--- src/rtl/led_driver_if.sv ---
// LED matrix port bundle: pixel frame buffers and scan enable in, header pins out.
// The driver side (master) supplies the frame buffers and enable; the scanner
// (slave) drives the 36-pin GPIO_1 header.
interface led_driver_if;
  logic [35:0]       GPIO_1;       // [35:32] row, [31:16] green cols, [15:0] red cols
  logic [15:0][15:0] RedPixels;    // [row][col], 1 = red LED on
  logic [15:0][15:0] GrnPixels;    // [row][col], 1 = green LED on
  logic              EnableCount;  // 1 = scan advances, 0 = hold current row

  modport master (
    output RedPixels,
    output GrnPixels,
    output EnableCount,
    input  GPIO_1
  );

  modport slave (
    input  RedPixels,
    input  GrnPixels,
    input  EnableCount,
    output GPIO_1
  );
endinterface

--- src/rtl/led_driver.sv ---
// 16x16 red/green LED matrix row scanner.
// One row is displayed per 2**FREQDIV clocks; rows 0..15 repeat continuously.
// Optional anti-ghosting blanking is enabled by defining LEDDRIVER_BLANK_EN:
// the column fields are forced dark during the first quarter of each row period
// while the row field keeps being driven.
module led_driver #(
  parameter int FREQDIV = 14  // log2 of clocks per row period, 2..24
) (
  led_driver_if.slave led,
  input  logic        clock,
  input  logic        reset
);

  localparam logic [FREQDIV-1:0] DIV_LAST = '1;
  localparam logic [FREQDIV-1:0] DIV_ONE  = {{(FREQDIV-1){1'b0}}, 1'b1};

  logic [FREQDIV-1:0] div_reg, div_next;
  logic [3:0]         row_reg, row_next;
  logic [35:0]        gpio_reg, gpio_next;

  logic               row_tick;
  logic               blank;
  logic [15:0]        red_row, grn_row;
  logic [15:0]        red_cols, grn_cols;

  // Current row's pixel words, selected from the packed frame buffers.
  assign red_row = led.RedPixels[row_reg];
  assign grn_row = led.GrnPixels[row_reg];

`ifdef LEDDRIVER_BLANK_EN
  // Columns dark while the top two divider bits are zero (first quarter of the row period).
  assign blank = (div_reg[FREQDIV-1 -: 2] == 2'b00);
`else
  assign blank = 1'b0;
`endif

  // Per-column gating: column bit c follows pixel bit c unless blanked.
  genvar gi;
  generate
    for (gi = 0; gi < 16; gi++) begin : g_col
      assign red_cols[gi] = red_row[gi] & ~blank;
      assign grn_cols[gi] = grn_row[gi] & ~blank;
    end
  endgenerate

  // Next-state: free-running divider, row advance on divider wrap when enabled,
  // header image rebuilt from the current row every clock.
  always_comb begin
    div_next  = div_reg + DIV_ONE;
    row_tick  = (div_reg == DIV_LAST) && led.EnableCount;
    row_next  = row_reg;
    if (row_tick) begin
      row_next = row_reg + 4'd1;  // 15 wraps to 0 naturally
    end
    gpio_next = {row_reg, grn_cols, red_cols};
  end

  // State registers; reset returns to row 0 with all columns dark.
  always_ff @(posedge clock or posedge reset) begin
    if (reset) begin
      div_reg  <= '0;
      row_reg  <= 4'd0;
      gpio_reg <= 36'h0;
    end else begin
      div_reg  <= div_next;
      row_reg  <= row_next;
      gpio_reg <= gpio_next;
    end
  end

  assign led.GPIO_1 = gpio_reg;

endmodule

--- src/flat_wrapper.sv ---
// flat-port wrapper written by rule: the top's interface ports become plain ports
module led_driver_flat 
#(
  parameter int FREQDIV = 14                                         
)
  (clock, reset, led_RedPixels, led_GrnPixels, led_EnableCount, led_GPIO_1);
  led_driver_if led_i ();
  input  logic clock;
  input  logic reset;
  input wire logic [$bits(led_i.RedPixels)-1:0] led_RedPixels;
  input wire logic [$bits(led_i.GrnPixels)-1:0] led_GrnPixels;
  input wire logic [$bits(led_i.EnableCount)-1:0] led_EnableCount;
  output wire logic [$bits(led_i.GPIO_1)-1:0] led_GPIO_1;
  assign led_i.RedPixels = led_RedPixels;
  assign led_i.GrnPixels = led_GrnPixels;
  assign led_i.EnableCount = led_EnableCount;
  assign led_GPIO_1 = led_i.GPIO_1;
  led_driver #(.FREQDIV(FREQDIV)) u_core (.led(led_i), .clock(clock), .reset(reset));
endmodule
--- config.mk ---
export PLATFORM = asap7
export DESIGN_NAME = led_driver_flat
export DESIGN_NICKNAME = d
export VERILOG_FILES = /design/src/rtl/led_driver_if.sv /design/src/rtl/led_driver.sv /design/src/flat_wrapper.sv
export SDC_FILE = /design/constraint.sdc
export NUM_CORES = 1
export LEC_CHECK = 0
export BUFFER_PORTS_ARGS = -buffer_cell BUFx2_ASAP7_75t_R
export CAP_MARGIN = 30
export CORE_MARGIN = 1.2
export CORE_UTILIZATION = 40
export CORNER = BC
export CTS_BUF_LIST = BUFx2_ASAP7_75t_R BUFx4_ASAP7_75t_R BUFx8_ASAP7_75t_R
export DETAILED_ROUTE_END_ITERATION = 10
export PLACE_DENSITY = 0.75
export SETUP_SLACK_MARGIN = 20.0
export SYNTH_ARGS = -nofsm -noshare
export SYNTH_HDL_FRONTEND = slang
export SYNTH_SLANG_ARGS = --single-unit
--- constraint.sdc ---
# times in ps, capacitances in fF
create_clock -name clock -period 450 [get_ports clock]
set_input_delay 22.5 -clock clock [delete_from_list [all_inputs] [get_ports clock]]
set_output_delay 22.5 -clock clock [all_outputs]
set_load 5 [all_outputs]
==> qor.txt, run 1 <==
status = finished clean
RSZ-0062 raised after global routing = no
max-cap violations = 0
CTS tree = done
Power Density = 4503 nW/um2
Initial Util = 41.09%
Core ar. = 293.9 um2
RR Endpoint = u_core.led.GPIO_1[13]
routed vias = 12.66k
setup bufs post-CTS = 0
Routed WL = 5369 um
Rows = 63
CTS resizes = 0
Critical Path Sink Type = flip-flop
share of the yosys chip area belonging to registers = 16.95%
Setup violations, final = 0
antenna-violating nets left = 0
Area growth, synth to finish = 33.79%
Slew Limit Fails = 0
worst r2r src = u_core.row_reg[0]
library cells used by synthesis = 27
Cell Int Power = 0.4406 mW
crit start category = flip-flop
Rel. slew slack = 21.81%
# hold bufs at CTS = 0
global route total overflow = 0
Clock Power Share = 15.0%
M3 Use GR = 24.64%
Mapped Area = 120.8 um2
CTS Buffer Depth = 2
die area = 391.1 um2
DRT iter0 DRCs = 413
CP Class = reg -> reg
Final Cycle Share = 81.73%
Final Hold Viols = 0
VDD IR-drop max = 1.337 mV
sw power = 0.2870 mW
vias in the first global route = 11.48k
commonest non-fill, non-tap cells in the layout = 550 x BUFx2, 132 x AND2x2, 101 x OR2x2
Mean Syn Cell Area = 0.1307 um2
DRC viols = 0
insertion delay to the later sink of the worst-skew pair = 48 ps
clk_skew = 3.316 ps
f_max = 2719 MHz
Port-buffer cells = 550
main flop type after synthesis = DFFASRHQNx1
most used routing layer = M2
largest net degree at the start of global routing = 154
CTS HTree Levels = 2
Gate power share = 61.6%
global-route M4 utilization = 10.00%
ant diodes = 0
clk slew on worst S/H paths = 27 ps
minimum clock period = 367.8 ps
first drt pass iteration count = 4
die height = 19.78 um
Die X = 19.78 um
io pins = 551
share of cells above drive strength 1 = 73.25%
Reg2Reg Setup Slack = 82 ps
count of warnings emitted by yosys = 1
leading cell type in the layout, fill and taps excluded = BUFx2
Total GRT Usage = 15.62%
post-route setup TNS = 0 ps
clock sink count = 54
P_leak = 91.13 nW
Via density = 8.092
max FFs per register = 36
worst-path maximum fanout = 65
Hold Crit Class = in -> async
Worst R2R Path Depth = 5
grt M2 use = 34.58%
first-pass GRT wire length = 7290 um
nets@finish = 1953
Post-synth ARST share = 100.0%
Tot Pwr = 0.7276 mW
Worst Max-Slew Pin Slew = 250.2 ps
Req. time, crit path = 485 ps
GPL Wtd Cong = 0.6486
Arrival @ worst endpoint = 403 ps
HPWL Detailed = 4295 um
FILL cells = 1618
Mapped Cells = 924
WL/cell = 3.431 um
Layout Utilization = 54.97%
Synth Register Bits = 54
Multi-input gate area = 89.80 um2
Storage cell area = 20.47 um2
switching portion of total power = 39.44%
Seq pwr share = 23.4%
clock root buffer = BUFx4
Num CTS Buffers = 5
-- worst max path at each step --
| stage | startpoint | slack [ps] | to | depth (start not counted) |
|---|---|---|---|---|
| 2_1_floorplan | u_core.div_reg[0] | 233 | u_core.div_reg[12] | 5 |
| 3_3_place_gp | u_core.row_reg[0] | 138 | u_core.led.GPIO_1[27] | 5 |
| 3_5_place_dp | u_core.row_reg[0] | 136 | u_core.led.GPIO_1[30] | 5 |
| 4_1_cts | u_core.row_reg[0] | 130 | u_core.led.GPIO_1[3] | 5 |
| 5_1_grt | u_core.row_reg[0] | 78 | u_core.led.GPIO_1[13] | 5 |
| 6_report | u_core.row_reg[0] | 82 | u_core.led.GPIO_1[13] | 5 |
-- through the flow --
| step | hold slack [ps] | instances | setup WS, ps | area [um2] |
|---|---|---|---|---|
| floorplan | 40.07 | 977 | 233.2 | 123.1 |
| global placement | 42.35 | 1556 | 137.6 | 160.2 |
| detailed placement | 43.38 | 1556 | 136.4 | 160.2 |
| CTS | 10.68 | 1564 | 130.5 | 161.3 |
| global route | 0.2693 | 1565 | 78.00 | 161.6 |
| finish | 2.012 | 1565 | 82.23 | 161.6 |
-- cell families after synthesis --
family,count (synthesis),share of synthesized area [%]
AND/OR/NAND/NOR,407,30.53
other,1,0.03622
buffers and inverters,157,8.656
AO/OA/AOI/OAI,293,42.19
flip-flops,54,16.95
XOR/XNOR,12,1.630
-- routing by layer --
| metal | up-vias | wire length (um) |
|---|---|---|
| M7 | - | 0 |
| M6 | 0 | 0 |
| M5 | 0 | 546 |
| M4 | 334 | 973 |
| M3 | 1310 | 2022 |
| M2 | 6552 | 1826 |
| M1 | 4468 | - |
-- Yosys cell counts, types with 2 or more instances --
library cell | instances | area [um2]
AND2x2 | 132 | 11.55
BUFx2 | 104 | 7.582
OR2x2 | 101 | 8.835
OR3x1 | 94 | 8.223
AND4x1 | 64 | 6.532
AO211x2 | 64 | 14.93
AO21x1 | 64 | 5.599
OA222x2 | 64 | 11.20
OA31x2 | 64 | 14.00
DFFASRHQNx1 | 54 | 20.47
INVx1 | 41 | 1.793
OA22x2 | 32 | 4.666
BUFx3 | 10 | 0.8748
XOR2x2 | 8 | 1.283
NAND2x1 | 4 | 0.3499
OAI21x1 | 4 | 0.4666
OR5x1 | 4 | 0.4666
OR3x4 | 3 | 0.3937
XNOR2x1 | 3 | 0.5249
NOR2x1 | 2 | 0.1750
OR4x2 | 2 | 0.2333
-- power groups by stage --
stage	Sequential (mW)	Combinational [mW]	Clock, mW
finish	0.171	0.448	0.109
global route	0.171	0.461	0.114
CTS	0.170	0.442	0.110
detailed placement	0.174	0.441	0
global placement	0.175	0.440	0
floorplan	0.170	0.287	0
-- area by class of cell --
class,count,area share (%)
multi-input combinational,712,55.58
timing repair buffer,569,26.17
sequential,54,12.67
tap,126,2.274
tie,54,1.462
inverter,42,1.191
clock inverter,3,0.3429
clock buffer,5,0.3158
-- worst max-delay path: stages (launching register included) --
cell and delay (ps):
DFFASRHQNx1 98, INVx3 54, BUFx6f 31, OA31x2 53, OA222x2 28, OA22x2 17
Note: power is estimated with default switching activity, not from simulation.
==> run 2, diff against run 1 <==
==> constraint.sdc (replaced) <==
# times in ps, capacitances in fF
create_clock -name clock -period 360 [get_ports clock]
set_input_delay 18 -clock clock [delete_from_list [all_inputs] [get_ports clock]]
set_output_delay 18 -clock clock [all_outputs]
set_load 5 [all_outputs]
==> run 2 against run 1 <==
- sequential share of layout area barely moved
- global-route usage shrank 0.20 points
- combinational power grew 25%
- non-clock buffer count is the same
- clock power up 18%
- fmax up 20%
- power increased by 24%
- largest power group unchanged
- critical endpoint is now u_core.led.GPIO_1[25]
==> qor.txt, run 2 (synthesis results as in run 1) <==
Req. time, crit path = 406 ps (-79 ps)
Rel. slew slack = 27.70% (+5.9 points)
io pins = 551 (unchanged)
Die X = 19.78 um (unchanged)
clock sink count = 54 (unchanged)
Hold Crit Class = in -> async
crit start category = flip-flop
f_max = 3271 MHz (+20%)
Gate power share = 62.3% (+0.7 points)
hold_ws = 3.170 ps (+1.158 ps)
Area growth, synth to finish = 33.66% (about the same)
nets@finish = 1953 (unchanged)
minimum clock period = 305.7 ps (-62.09 ps)
vias in the first global route = 11.54k (+0.46%)
RSZ-0062 raised after global routing = no
final non-filler cell total = 1565 (unchanged)
die height = 19.78 um (unchanged)
Worst Max-Slew Pin Slew = 231.4 ps (-18.84 ps)
Setup violations, final = 0 (unchanged)
Rows = 63 (unchanged)
die area = 391.1 um2 (unchanged)
Num CTS Buffers = 5 (unchanged)
Cell Int Power = 0.5496 mW (+25%)
insertion delay to the later sink of the worst-skew pair = 48 ps (about the same)
Worst R2R Path Depth = 6 (+1)
routed vias = 12.54k (-1.0%)
Top Family by Delay on Critical Path = flip-flops
global route total overflow = 0 (unchanged)
commonest non-fill, non-tap cells in the layout = 551 x BUFx2, 132 x AND2x2, 101 x OR2x2
WL/cell = 3.377 um (-1.6%)
dpl cells = 1555 (-0.064%)
clk slew on worst S/H paths = 26 ps (about the same)
clk_skew = 3.780 ps (+0.4641 ps)
Critical Path Sink Type = flip-flop
Seq pwr share = 23.4% (about the same)
VDD IR-drop max = 2.125 mV (+59%)
antenna-violating nets left = 0 (unchanged)
Clock Power Share = 14.3% (-0.7 points)
leading cell type in the layout, fill and taps excluded = BUFx2
post-route setup TNS = 0 ps (unchanged)
Power Density = 5587 nW/um2 (+24%)
CTS Buffer Depth = 2 (unchanged)
CP Class = reg -> reg
DRT iter0 DRCs = 318 (-23%)
setup bufs post-CTS = 0 (unchanged)
Initial Util = 41.09% (unchanged)
Slew Limit Fails = 0 (unchanged)
crit-path cells = BUFx6f > BUFx16f > AND2x2 > AO21x1 > OA222x2 > OA22x2
Max stage delay on crit path = 62 ps (-36 ps)
Final Cycle Share = 84.91% (+3.2 points)
CTS HTree Levels = 2 (unchanged)
status = finished clean
Arrival @ worst endpoint = 352 ps (-51 ps)
Via density = 8.010 (-1.0%)
Core ar. = 293.9 um2 (unchanged)
Crit-path slowest cell = DFFASRHQNx1
Critical path buffers and inverters = 2 (unchanged)
max-cap violations = 0 (unchanged)
GPL Wtd Cong = 0.6499 (+0.20%)
HPWL Detailed = 4223 um (-1.7%)
FILL cells = 1627 (+0.56%)
ant diodes = 0 (unchanged)
clock root buffer = BUFx4
Port-buffer cells = 550 (unchanged)
largest net degree at the start of global routing = 137 (-11%)
P_leak = 91.16 nW (about the same)
first-pass GRT wire length = 7225 um (-0.89%)
first drt pass iteration count = 4 (unchanged)
share of cells above drive strength 1 = 73.25% (unchanged)
Critical Path Stages = 6 (+1)
Final Hold Viols = 0 (unchanged)
switching portion of total power = 39.05% (-0.38 points)
CTS tree = done
Routed WL = 5285 um (-1.6%)
Total GRT Usage = 15.42% (-0.20 points)
max FFs per register = 36 (unchanged)
sw power = 0.3522 mW (+23%)
worst-path maximum fanout = 91 (+40%)
DRC viols = 0 (unchanged)
[run 2: area by class of cell]
type	instances	area, um2	area share [%]
Clock buffer	5	0.5103	0.3161
Multi-Input combinational cell	712	89.80	55.63
Sequential cell	54	20.47	12.68
Timing Repair Buffer	569	42.38	26.26
Tap cell	126	3.674	2.276
Clock inverter	3	0.2916	0.1807
Inverter	42	1.925	1.192
Tie cell	54	2.362	1.463
[run 2: repair_timing]
action                                  4_1_cts  5_1_grt
endpoints found under the setup margin        0        0
resized for setup                             0        0
hold endpoints to repair                      0        1
hold buffers                                  0        1
[run 2: power groups by stage]
stage	Clock (mW)	Sequential [mW]	Combinational (mW)
after CTS	0.128	0.211	0.555
final	0.129	0.211	0.562
after global placement	0	0.216	0.551
after detailed placement	0	0.216	0.553
after global routing	0.135	0.212	0.578
after floorplan	0	0.212	0.358
[run 2: through the flow]
stage	util, %	worst slack (ps)	cell area [um2]	total power [mW]
floorplan	-	143.2	123.1	0.5702
global placement	54.51	78.12	160.2	0.7672
detailed placement	54.51	74.32	160.2	0.7692
CTS	54.78	70.39	161.0	0.8928
global route	54.92	65.78	161.4	0.9252
finish	54.92	54.31	161.4	0.9019
[run 2: final timing paths]
kind                                          from               endpoint  slack (ps)
worst max-delay path             u_core.row_reg[1]  u_core.led.GPIO_1[25]          54
worst min-delay path                         reset  u_core.led.GPIO_1[34]           3
worst max register to register   u_core.row_reg[1]  u_core.led.GPIO_1[25]          54
worst min register to register   u_core.div_reg[0]      u_core.div_reg[0]          41
max in group asynchronous                    reset  u_core.led.GPIO_1[33]         290
min in group clock              led_GrnPixels[160]  u_core.led.GPIO_1[16]          10
[run 2: layer usage]
metal / wire length [um] / track usage (%) / share of wire (%) / vias to the layer above
M7: 0 / 0 / 0 / -
M6: 0 / 0 / 0 / 0
M5: 547 / 9.104 / 10 / 2
M4: 927 / 9.665 / 18 / 337
M3: 2003 / 24.86 / 38 / 1312
M2: 1806 / 33.59 / 34 / 6415
M1: - / - / - / 4469
[run 2: worst register-to-register path, stage by stage, from the launching register on]
cell         delay [ps]
DFFASRHQNx1          62
BUFx6f               25
BUFx16f              53
AND2x2              110
AO21x1               17
OA222x2              20
OA22x2               19
==> run 3, diff against run 2 <==
--- a/config.mk
+++ b/config.mk
@@ -12,7 +12,7 @@
 export CORNER = BC
 export CTS_BUF_LIST = BUFx2_ASAP7_75t_R BUFx4_ASAP7_75t_R BUFx8_ASAP7_75t_R
 export DETAILED_ROUTE_END_ITERATION = 10
-export PLACE_DENSITY = 0.75
+export PLACE_DENSITY = 0.78
 export SETUP_SLACK_MARGIN = 20.0
 export SYNTH_ARGS = -nofsm -noshare
 export SYNTH_HDL_FRONTEND = slang
==> constraint.sdc (replaced) <==
# times in ps, capacitances in fF
create_clock -name clock -period 266 [get_ports clock]
set_input_delay 13.3 -clock clock [delete_from_list [all_inputs] [get_ports clock]]
set_output_delay 13.3 -clock clock [all_outputs]
set_load 5 [all_outputs]
==> run 3 against run 2 <==
- critical path depth fell by 1
- sequential share of layout area fell by 0.19 points
- setup slack got worse by 42 ps
- register-to-register slack got worse by 42 ps
- utilization rose by 0.83 points
- final area rose by 1.5%
- power rose by 36%
- cell count rose by 0.83%
- largest cell class unchanged
==> qor.txt, run 3 (synthesis results as in run 1) <==
crit-path cells = BUFx6f > BUFx24 > AO211x2 > AND4x1 > OA22x2
clk slew on worst S/H paths = 24 ps (-3 ps)
max FFs per register = 36 (unchanged)
CTS Buffer Depth = 2 (unchanged)
setup ws final = 12.17 ps (-42.14 ps)
Rel. slew slack = 55.34% (+28 points)
Final Hold Viols = 0 (unchanged)
CTS resizes = 0 (unchanged)
Setup violations, final = 0 (unchanged)
nets@finish = 1966 (+0.67%)
insertion delay to the later sink of the worst-skew pair = 47 ps (about the same)
pre-CTS WS = 33.11 ps (-41.21 ps)
commonest non-fill, non-tap cells in the layout = 552 x BUFx2, 132 x AND2x2, 101 x OR2x2
io pins = 551 (unchanged)
Power Density = 7499 nW/um2 (+34%)
status = finished clean
VDD IR-drop max = 2.525 mV (+19%)
Max stage delay on crit path = 53 ps (-9 ps)
f_max = 3940 MHz (+20%)
Core ar. = 293.9 um2 (unchanged)
clk_skew = 3.738 ps (-0.04196 ps)
vias in the first global route = 11.75k (+1.8%)
die height = 19.78 um (unchanged)
CTS tree = done
Req. time, crit path = 302 ps (-104 ps)
Top Family by Delay on Critical Path = buffers and inverters
crit start category = flip-flop
ant diodes = 0 (unchanged)
Critical path buffers and inverters = 2 (unchanged)
largest net degree at the start of global routing = 89 (-35%)
Total GRT Usage = 15.43% (about the same)
first-pass GRT wire length = 7259 um (+0.47%)
FILL cells = 1599 (-1.7%)
GPL Wtd Cong = 0.6439 (-0.92%)
Num CTS Buffers = 5 (unchanged)
RSZ-0062 raised after global routing = no
# hold bufs at CTS = 2 (+2)
share of cells above drive strength 1 = 73.42% (+0.17 points)
first drt pass iteration count = 4 (unchanged)
dpl cells = 1568 (+0.84%)
Initial Util = 41.09% (unchanged)
Rows = 63 (unchanged)
post-route setup TNS = 0 ps (unchanged)
P_leak = 93.30 nW (+2.3%)
Area growth, synth to finish = 35.68%
Arrival @ worst endpoint = 289 ps (-62 ps)
global route total overflow = 0 (unchanged)
max-cap violations = 0 (unchanged)
minimum clock period = 253.8 ps (-51.86 ps)
Via density = 8.083 (+0.92%)
Routed WL = 5278 um (-0.13%)
CTS HTree Levels = 2 (unchanged)
Hold Crit Class = in -> reg
placed inst area = 162.6 um2 (+1.5%)
Layout Utilization = 55.74% (+0.83 points)
Final Cycle Share = 95.42% (+11 points)
Die X = 19.78 um (unchanged)
Critical Path Sink Type = flip-flop
WL/cell = 3.345 um (-0.96%)
routed vias = 12.76k (+1.8%)
CP Class = reg -> reg
DRC viols = 0 (unchanged)
die area = 391.1 um2 (unchanged)
Crit-path slowest cell = DFFASRHQNx1
Final Instance Area = 163.9 um2 (+1.5%)
setup bufs post-CTS = 0 (unchanged)
DRT iter0 DRCs = 390 (+23%)
Worst Max-Slew Pin Slew = 142.9 ps (-88.44 ps)
antenna-violating nets left = 0 (unchanged)
clock root buffer = BUFx4
Port-buffer cells = 550 (unchanged)
Slew Limit Fails = 0 (unchanged)
leading cell type in the layout, fill and taps excluded = BUFx2
HPWL Detailed = 4290 um (+1.6%)
final non-filler cell total = 1578 (+0.83%)
worst-path maximum fanout = 65 (-29%)
clock sink count = 54 (unchanged)
run 3: worst paths after layout:
check                                       start  depth (start not counted)  slack, ps                     to
worst max-delay path            u_core.row_reg[0]                          5         12   u_core.led.GPIO_1[7]
worst min-delay path            led_RedPixels[79]                          4          5  u_core.led.GPIO_1[15]
worst max register to register  u_core.row_reg[0]                          5         12   u_core.led.GPIO_1[7]
worst min register to register  u_core.div_reg[0]                          0         41      u_core.div_reg[0]
max in group asynchronous                   reset                          5        177  u_core.led.GPIO_1[26]
min in group asynchronous                   reset                          4          9  u_core.led.GPIO_1[34]
run 3: area by class of cell:
type	count	area, um2	share of cell area (%)
Clock inverter	2	0.3937	0.2403
Multi-Input combinational cell	712	89.80	54.81
Clock buffer	6	0.6853	0.4182
Sequential cell	54	20.47	12.49
Inverter	42	1.910	1.166
Tie cell	54	2.362	1.442
Tap cell	126	3.674	2.242
Timing Repair Buffer	582	44.56	27.19
run 3: worst reg2reg max path, delay by kind of cell, from the launching register on:
| family | cells | stage delay, ps |
|---|---|---|
| AND/OR/NAND/NOR | 1 | 27 |
| flip-flops | 1 | 53 |
| AO/OA/AOI/OAI | 2 | 93 |
| buffers and inverters | 2 | 70 |
run 3: stage by stage:
| step | hold WS, ps | power [mW] |
|---|---|---|
| 2_1_floorplan | 40.07 | 0.7717 |
| 3_3_place_gp | 37.06 | 1.042 |
| 3_5_place_dp | 37.13 | 1.046 |
| 4_1_cts | 3.572 | 1.224 |
| 5_1_grt | 3.487 | 1.261 |
| 6_report | 5.113 | 1.229 |
run 3: power by group:
| part | internal, mW | switching (mW) |
|---|---|---|
| sequential | 0.271 | 0.0116 |
| combinational | 0.418 | 0.346 |
| clock | 0.0684 | 0.113 |
run 3: per-layer routing:
| layer | GRT usage, % | wire (um) | vias up |
|---|---|---|---|
| M7 | 0 | 0 | - |
| M6 | 0 | 0 | 0 |
| M5 | 9.011 | 531 | 2 |
| M4 | 10.44 | 961 | 333 |
| M3 | 25.00 | 2027 | 1345 |
| M2 | 32.85 | 1757 | 6582 |
| M1 | - | - | 4493 |
